## config.mk

```make
export PLATFORM = asap7
export DESIGN_NAME = id_ex_stage
export DESIGN_NICKNAME = d
export VERILOG_FILES = /design/src/rtl/id_ex_stage.sv
export SDC_FILE = /design/constraint.sdc
export NUM_CORES = 1
export LEC_CHECK = 0
export ABC_CLOCK_PERIOD_IN_PS = 355
export BUFFER_PORTS_ARGS = -buffer_cell BUFx4_ASAP7_75t_R
export CAP_MARGIN = 15
export CORE_MARGIN = 1
export CORE_UTILIZATION = 45
export CORNER = TC
export CTS_CLUSTER_DIAMETER = 15
export CTS_CLUSTER_SIZE = 12
export DETAILED_ROUTE_END_ITERATION = 8
export GPL_TIMING_DRIVEN = 0
export PLACE_DENSITY = 0.77
export SYNTH_ARGS = -nofsm -noshare
export SYNTH_HDL_FRONTEND = slang
export SYNTH_SLANG_ARGS = --single-unit
```

## constraint.sdc

```tcl
# times in ps, capacitances in fF
create_clock -name clk -period 355 [get_ports clk]
set_clock_uncertainty 20 [all_clocks]
set_input_delay 17.75 -clock clk [delete_from_list [all_inputs] [get_ports clk]]
set_output_delay 17.75 -clock clk [all_outputs]
set_load 2 [all_outputs]
```

## src/rtl/id_ex_stage.sv

```systemverilog
// ---------------------------------------------------------------------------
// id_ex_stage
//
// Pipeline register between decode (ID) and execute (EX), plus the operand
// forwarding muxes that sit at the front of EX. The register set is loaded
// from the decode slot each cycle. It can hold (stall) or be turned into a
// bubble (flush). The A/B/store-data operands are resolved combinationally
// against results still in flight in MEM and WB.
//
// Ports
//   clk, reset       rising-edge clock, asynchronous active-high reset
//   stall            hold the EX contents (rs/rt data still track forwarding)
//   flush            turn the EX slot into a bubble; wins over stall
//   id_*             decode-side instruction fields to capture
//   mem_RegWrite, mem_rd, mem_result   producer currently in MEM
//   wb_RegWrite,  wb_rd,  wb_result    producer currently in WB
//   ex_valid, ALUctl, Shamt, ex_rd, ex_RegWrite   captured control fields
//   A, B, ex_store_data                           forwarded operands
// ---------------------------------------------------------------------------
module id_ex_stage #(
  parameter int DATA_W = 32
) (
  input  logic              clk,
  input  logic              reset,
  input  logic              stall,
  input  logic              flush,
  input  logic              id_valid,
  input  logic [3:0]        id_ALUctl,
  input  logic [DATA_W-1:0] id_rs_data,
  input  logic [DATA_W-1:0] id_rt_data,
  input  logic [DATA_W-1:0] id_imm,
  input  logic              id_ALUSrc,
  input  logic [4:0]        id_Shamt,
  input  logic [4:0]        id_rs,
  input  logic [4:0]        id_rt,
  input  logic [4:0]        id_rd,
  input  logic              id_RegWrite,
  input  logic              mem_RegWrite,
  input  logic [4:0]        mem_rd,
  input  logic [DATA_W-1:0] mem_result,
  input  logic              wb_RegWrite,
  input  logic [4:0]        wb_rd,
  input  logic [DATA_W-1:0] wb_result,
  output logic              ex_valid,
  output logic [3:0]        ALUctl,
  output logic [DATA_W-1:0] A,
  output logic [DATA_W-1:0] B,
  output logic [4:0]        Shamt,
  output logic [4:0]        ex_rd,
  output logic              ex_RegWrite,
  output logic [DATA_W-1:0] ex_store_data
);

  logic              valid_q;
  logic [3:0]        alu_ctl_q;
  logic [DATA_W-1:0] rs_data_q;
  logic [DATA_W-1:0] rt_data_q;
  logic [DATA_W-1:0] imm_q;
  logic              alu_src_q;
  logic [4:0]        shamt_q;
  logic [4:0]        rs_q;
  logic [4:0]        rt_q;
  logic [4:0]        rd_q;
  logic              reg_write_q;

  logic [DATA_W-1:0] fwd_rs;
  logic [DATA_W-1:0] fwd_rt;

  // Forwarding: MEM is the younger producer, so it is checked first.
  // Register 0 is hard-wired to zero and is never forwarded.
  always_comb begin
    fwd_rs = rs_data_q;
    if (mem_RegWrite && (mem_rd == rs_q) && (rs_q != 5'd0)) begin
      fwd_rs = mem_result;
    end else if (wb_RegWrite && (wb_rd == rs_q) && (rs_q != 5'd0)) begin
      fwd_rs = wb_result;
    end

    fwd_rt = rt_data_q;
    if (mem_RegWrite && (mem_rd == rt_q) && (rt_q != 5'd0)) begin
      fwd_rt = mem_result;
    end else if (wb_RegWrite && (wb_rd == rt_q) && (rt_q != 5'd0)) begin
      fwd_rt = wb_result;
    end
  end

  // EX register set. During a stall the rs/rt data registers soak up the
  // forwarded values so a producer that retires from WB while we wait is
  // not lost once it drops off the forwarding path. A flush only kills
  // the fields that could cause side effects; the rest are left as-is.
  always_ff @(posedge clk or posedge reset) begin
    if (reset) begin
      valid_q     <= 1'b0;
      alu_ctl_q   <= '0;
      rs_data_q   <= '0;
      rt_data_q   <= '0;
      imm_q       <= '0;
      alu_src_q   <= 1'b0;
      shamt_q     <= '0;
      rs_q        <= '0;
      rt_q        <= '0;
      rd_q        <= '0;
      reg_write_q <= 1'b0;
    end else if (flush) begin
      valid_q     <= 1'b0;
      alu_ctl_q   <= '0;
      reg_write_q <= 1'b0;
    end else if (stall) begin
      rs_data_q   <= fwd_rs;
      rt_data_q   <= fwd_rt;
    end else begin
      valid_q     <= id_valid;
      alu_ctl_q   <= id_ALUctl;
      rs_data_q   <= id_rs_data;
      rt_data_q   <= id_rt_data;
      imm_q       <= id_imm;
      alu_src_q   <= id_ALUSrc;
      shamt_q     <= id_Shamt;
      rs_q        <= id_rs;
      rt_q        <= id_rt;
      rd_q        <= id_rd;
      // An invalid decode slot must never be allowed to write back.
      reg_write_q <= id_valid & id_RegWrite;
    end
  end

  assign ex_valid      = valid_q;
  assign ALUctl        = alu_ctl_q;
  assign Shamt         = shamt_q;
  assign ex_rd         = rd_q;
  assign ex_RegWrite   = reg_write_q;
  assign A             = fwd_rs;
  assign B             = alu_src_q ? imm_q : fwd_rt;
  assign ex_store_data = fwd_rt;

endmodule

```

==> results of run 1 <==
metrics by stage:
step                setup TNS [ps]  power (uW)  setup slack (ps)  instance area, um2
global placement             -1300        1170             -29.1                 177
floorplan                        0         918              20.0                 142
detailed placement           -1733        1170             -33.7                 178
finish                       -9502        1890              -110                 237
CTS                          -8289        1770              -100                 215
global route                -10382        1930              -117                 237
registers in the layout (all words and copies together), names as in the netlist:
register and count:
rs_q 5, alu_src_q 1, ex_RegWrite 1, ALUctl 4, rs_data_q 32, ex_rd 5
Shamt 5, rt_q 5, imm_q 32, rt_data_q 32, ex_valid 1
timing repair:
action	4_1_cts	5_1_grt
endpoints found under the hold margin	246	113
gates resized for setup	180	56
pin swaps	36	37
setup buffers	36	38
cloned	15	2
hold buffers	312	228
endpoints found under the setup margin	157	159
per-layer routing:
metal  GRT usage [%]  share of wire [%]
M3              32.1                 51
M6                 0                  0
M7                 0                  0
M5              5.25                5.8
M2              31.8                 29
M4              4.88                 15
report_power, final:
group	leakage [uW]	internal [uW]	total, uW	switching, uW
Clock	0.00749	272	457	184
Combinational	0.169	558	993	435
Sequential	0.0217	406	436	29.8
Total	0.199	1240	1890	649
worst max path at each step:
stage                          endpoint
after floorplan           rs_data_q[30]
after global placement            B[19]
after detailed placement          B[19]
after CTS                         B[31]
after global routing              B[24]
final                             B[24]
critical path: stages (launching register included):
cell	delay [ps]
DFFASRHQNx1	80
BUFx3	30
OAI21x1	8
OR4x2	65
NOR2x2	19
BUFx6f	24
BUFx6f	22
OA31x2	34
AO21x1	24
BUFx4	27
placed cells by master (no fill, tap or decap), types with 4 or more instances in the layout:
master         n
AND2x2        15
NOR2x1        36
BUFx4        239
XNOR2x2        5
AO222x2       63
AO21x1        37
OR2x2          5
AND4x1        64
AND3x1        34
INVx1         84
OA31x2       128
NAND2x1       47
BUFx6f        94
OA21x2        53
BUFx2        603
DFFASRHQNx1  123
TIEHIx1      123
OR3x1         76
BUFx4f        26
BUFx10        21
INVx4          6
OR3x2          4
BUFx3         85
Yosys cell counts (all sizes together), types with 3 or more instances:
| master | n |
|---|---|
| AND4 | 65 |
| XNOR2 | 8 |
| AND2 | 16 |
| NAND2 | 47 |
| AO21 | 37 |
| OA31 | 128 |
| AND3 | 34 |
| DFFASRHQN | 123 |
| AO222 | 63 |
| NOR2 | 38 |
| AO22 | 3 |
| OR3 | 79 |
| INV | 86 |
| BUF | 105 |
| OR2 | 6 |
| OAI21 | 3 |
| OA21 | 53 |
cell families (layout without fill, tap and decap cells):
logic type | after synthesis | after routing
and+or+nand+nor | 294 | 296
AOI/OAI and AO/OA | 291 | 291
buffers and inverters | 191 | 1165
DFF | 123 | 123
xor gates and xnor gates | 8 | 8
other | 1 | 123
cell type report:
class	count	area, um2
Timing Repair Buffer	942	83.5
Clock buffer	25	4.61
Tap cell	128	3.73
Clock inverter	7	0.612
Inverter	86	3.82
Fill cell	1208	62.8
Multi-Input combinational cell	595	78.3
Sequential cell	123	46.6
Tie cell	123	5.38
Buffer	105	10.1
==> results.py, run 1 <==
metrics = {
    "worst_hold_path": {
        "hp-class": "primary input to register",
        "hp-start": "id_rs_data[8]",
        "holdPathEnd": "rs_data_q[8]",
        "min_path_cells": 5,
    },
    "logic_synthesis": {
        "synth_top_area_share_pct": 34.2,
        "synth_warnings": 1,
        "synthSimpleGateAreaFrac_pct": 20.0,
        "syn_area_per_cell_um2": 0.150,
        "async_flop_share_pct": 100,
        "ys_ff_latch": 123,
        "ys_seq_area_share_pct": 34.2,
        "synthAdderAreaFrac_pct": 0,
        "synth_xor_xnor_area_share_pct": 0.973,
        "netlist_area_um2": 136,
        "synth_area_leaders": "DFFASRHQNx1 (34%), OA31x2 (21%), AO222x2 (8.1%)",
        "synthCells": 908,
        "synth_comb_area_leader": "compound AO/OA/AOI/OAI gates",
        "synth-compound-area-share_pct": 36.0,
        "synth_cell_types": 34,
        "yosysTopAreaCell": "DFFASRHQNx1",
        "ys.flop_type": "DFFASRHQNx1",
    },
    "floorplanning": {
        "die_w_um": 19.4,
        "core_area_um2": 300,
        "rows": 64,
        "io_pins": 315,
        "initial_core_util_pct": 45.5,
        "die-area_um2": 376,
        "die_y_um": 19.4,
    },
    "critical_path": {
        "timing.rr.start": "rs_q[2]",
        "reg2reg_slack_ps": -31,
        "crit_type": "register to output port",
        "ff2ff_path_depth": 9,
        "rr_endpoint": "rs_data_q[8]",
        "critPathLaunch": "rt_q[2]",
        "worst_ep_required_time_ps": 317,
        "crit_fanout": 7,
        "crit_arrival_ps": 427,
        "end_kind": "output port",
        "startpoint_type": "register",
    },
    "detailed_routing": {
        "num_vias": 15605,
        "dr_wl_m3_mm": 2.82,
        "via_per_inst": 7.31,
        "antenna_left": 0,
        "firstDrtPassIters": 4,
        "first_iter_violations": 359,
        "avgRoutedWirePerCell_um": 2.60,
        "drc": 0,
        "wl_mm": 5.56,
        "wl_m4_um": 815,
        "m2_length_mm": 1.59,
    },
    "place": {
        "gp_congestion": 0.631,
        "place_inst": 1474,
        "io_buffer_count": 314,
        "hpwl_mm": 3.44,
    },
    "cells_and_area": {
        "drive_gt1_share_pct": 68.0,
        "nets": 2196,
        "antenna_cells": 0,
        "layoutNonFillerInstCount": 2134,
        "fin_util_pct": 79.0,
        "syn_to_final_growth_pct": 73.7,
    },
    "sta": {
        "holdWs_ps": 2.31,
        "slew_violations": 0,
        "worstMarginPinSlew_ps": 178,
        "fin_ws_ps": -110,
        "min_period_over_period_pct": 131,
        "hold_viol": 0,
        "min_period_ps": 465,
        "max_freq_ghz": 2.15,
        "setup_viol": 157,
        "rsz0062_at_grt": "true",
        "slew_headroom_pct": 44.3,
    },
    "pwr": {
        "power_density_nw_per_um2": 7960,
        "power_leakage_uw": 0.199,
        "ir_worst_vdd_uv": 3510,
    },
    "global_routing": {
        "grt_pass1_vias": 12915,
        "grt_pass1_wl_mm": 7.15,
        "grt_max_degree": 49,
        "grtUsageTotal_pct": 15.2,
        "overflow": 0,
    },
    "clock_tree": {
        "clockBufferDepth": 2,
        "cts_tree": "done",
        "clk_latency_ps": 84,
        "root_buffer": "BUFx4",
        "cts.sinks": 123,
        "clk_pin_slew_ps": 14,
        "htree_levels": 4,
        "cts_buffers": 17,
    },
    "outcome": {
        "violations": "negative setup slack",
        "status": "complete, but fails checks",
    },
    "flow_run": {
        "drv_cap": 0,
    },
}
No activity file was read; power rests on OpenSTA's default activity.
==> inputs of run 2 (changes only) <==
--- a/config.mk
+++ b/config.mk
@@ -5,7 +5,7 @@
 export SDC_FILE = /design/constraint.sdc
 export NUM_CORES = 1
 export LEC_CHECK = 0
-export ABC_CLOCK_PERIOD_IN_PS = 355
+export ABC_CLOCK_PERIOD_IN_PS = 510
 export BUFFER_PORTS_ARGS = -buffer_cell BUFx4_ASAP7_75t_R
 export CAP_MARGIN = 15
 export CORE_MARGIN = 1
@@ -15,7 +15,8 @@
 export CTS_CLUSTER_SIZE = 12
 export DETAILED_ROUTE_END_ITERATION = 8
 export GPL_TIMING_DRIVEN = 0
-export PLACE_DENSITY = 0.77
+export PLACE_DENSITY = 0.75
+export RECOVER_POWER = 25
 export SYNTH_ARGS = -nofsm -noshare
 export SYNTH_HDL_FRONTEND = slang
 export SYNTH_SLANG_ARGS = --single-unit
==> constraint.sdc (replaced) <==
# times in ps, capacitances in fF
create_clock -name clk -period 510 [get_ports clk]
set_clock_uncertainty 20 [all_clocks]
set_input_delay 25.5 -clock clk [delete_from_list [all_inputs] [get_ports clk]]
set_output_delay 25.5 -clock clk [all_outputs]
set_load 2 [all_outputs]
==> run 2 against run 1 <==
  * The flow now finishes without violations
  * First-iteration DRC count down 40%
  * Via count decreased by 11%
  * Core utilization fell by 7.7 points
  * Sequential share of layout area grew 2.1 points
  * Final cell count down 9.7%
  * Sequential power fell by 31%
  * Largest cell class is now multi-input gates
==> results.py, run 2 (same netlist as run 1, synthesis figures left out) <==
metrics = {
    "sta": {
        "max_freq_ghz": 2.04,
        "worstMarginPinSlew_ps": 224,
        "slew_violations": 0,
        "fin_ws_ps": 20.4,
        "final.setup.tns_ps": 0,
        "hold_viol": 0,
        "min_period_ps": 490,
        "min_period_over_period_pct": 96.0,
        "rsz0062_at_grt": "false",
        "slew_headroom_pct": 30.0,
        "setup_viol": 0,
    },
    "pwr": {
        "power.switching_uw": 424,
        "seq_power_share_pct": 25.1,
        "ir_worst_vdd_uv": 2250,
        "pwr-share-comb_pct": 49.0,
        "swShare_pct": 35.1,
        "power_leakage_uw": 0.164,
        "power_density_nw_per_um2": 5670,
        "clkPwrFrac_pct": 25.9,
        "total_power_uw": 1210,
        "p_int_uw": 785,
    },
    "floorplanning": {
        "die-area_um2": 376,
        "rows": 64,
        "die_y_um": 19.4,
        "core_area_um2": 300,
        "io_pins": 315,
        "die_w_um": 19.4,
        "initial_core_util_pct": 45.5,
    },
    "global_routing": {
        "grt_max_degree": 45,
        "grt_pass1_wl_mm": 6.75,
        "overflow": 0,
        "grtUsageTotal_pct": 14.3,
        "grt_pass1_vias": 12264,
    },
    "clock_tree": {
        "clk_latency_ps": 86,
        "root_buffer": "BUFx4",
        "clockBufferDepth": 2,
        "cts_resized": 0,
        "cts_buffers": 17,
        "clk_pin_slew_ps": 16,
        "cts.sinks": 123,
        "cts_setup_buffers": 0,
        "htree_levels": 4,
        "cts_tree": "done",
    },
    "flow_run": {
        "drv_cap": 0,
    },
    "critical_path": {
        "critPathLaunch": "rt_q[1]",
        "end_kind": "output port",
        "crit_type": "register to output port",
        "worst_ep_required_time_ps": 465,
        "crit_arrival_ps": 444,
        "timing.rr.start": "rt_q[1]",
        "crit_fanout": 10,
        "startpoint_type": "register",
    },
    "cells_and_area": {
        "nets": 1988,
        "drive_gt1_share_pct": 63.8,
        "n_fill_cell": 1416,
        "layout_commonest_cell": "BUFx2",
        "layoutNonFillerInstCount": 1926,
        "syn_to_final_growth_pct": 56.7,
        "fin_util_pct": 71.3,
        "antenna_cells": 0,
        "top_regs": "imm_q: 32 flops, rs_data_q: 32 flops, rt_data_q: 32 flops",
        "final_cell_mix": "BUFx2 (505), BUFx4 (315), OA31x2 (128)",
    },
    "place": {
        "io_buffer_count": 314,
        "gp_congestion": 0.635,
        "dp_slack_ps": 112,
        "hpwl_mm": 3.44,
        "place_inst": 1474,
    },
    "worst_hold_path": {
        "hp-class": "primary input to register",
        "hp-start": "id_rd[0]",
    },
    "detailed_routing": {
        "wl_mm": 4.71,
        "drc": 0,
        "firstDrtPassIters": 4,
        "via_per_inst": 7.21,
        "avgRoutedWirePerCell_um": 2.44,
        "antenna_left": 0,
        "first_iter_violations": 217,
        "num_vias": 13881,
    },
    "outcome": {
        "status": "complete, no violations",
    },
}
==> run 2: cell count changes in the layout (fill, tap and decap cells not counted), sizes merged <==
| cell | delta |
|---|---|
| BUF | -210 |
| CKINVDC | +1 |
| INV | +3 |
| OR3 | -1 |
| OR5 | -1 |
==> run 2: worst paths after layout <==
check / to / slack, ps / cells past startpoint
worst max-delay path: B[31] / 20 / 7
worst min-delay path: ex_rd[0] / 3 / 5
worst max register to register: rt_data_q[31] / 113 / 7
worst min register to register: Shamt[0] / 52 / 2
max in group asynchronous: rs_q[0] / 353 / 6
min in group asynchronous: rs_data_q[6] / 40 / 6
==> run 2: critical path, cell delays in order (launching register included) <==
cell and delay (ps):
DFFASRHQNx1 82, AO22x1 38, OR4x1 58, NOR2x1 39, BUFx3 40, OA31x2 46
AO21x1 24, BUFx4 25
==> run 2: power groups by stage <==
stage                     Clock [uW]  Combinational (uW)  Sequential, uW
after floorplan                    0                 333             307
after global placement             0                 504             309
after detailed placement           0                 509             308
after CTS                        313                 570             303
after global routing             324                 612             305
final                            314                 593             303
==> run 2: per-stage QoR <==
step | area [um2] | hold slack [ps]
after detailed placement | 178 | 31.2
after CTS | 206 | -46.1
after global placement | 177 | 40.1
final | 214 | 3.42
after global routing | 214 | -0.131
after floorplan | 142 | 16.2
==> run 2: what timing repair did <==
item	CTS	global route
endpoints found under the setup margin	0	0
endpoints found under the hold margin	171	65
hold buffers	304	116
==> run 2: metal layers <==
metal	vias up	track usage (%)	wire [um]
M7	-	0	0
M3	1278	28.9	2330
M4	224	4.71	651
M5	4	5.04	224
M2	7327	31.1	1500
M1	5048	-	-
M6	0	0	6
==> run 2: area by class of cell <==
cell class / instances / area [um2] / share of cell area [%]
Clock inverter: 11 / 1.21 / 0.567
Sequential cell: 123 / 46.6 / 21.8
Tie cell: 123 / 5.38 / 2.52
Multi-Input combinational cell: 593 / 77.6 / 36.4
Timing Repair Buffer: 736 / 62.8 / 29.4
Inverter: 86 / 3.76 / 1.76
Clock buffer: 21 / 4.13 / 1.93
Tap cell: 128 / 3.73 / 1.75
Buffer: 105 / 8.24 / 3.86
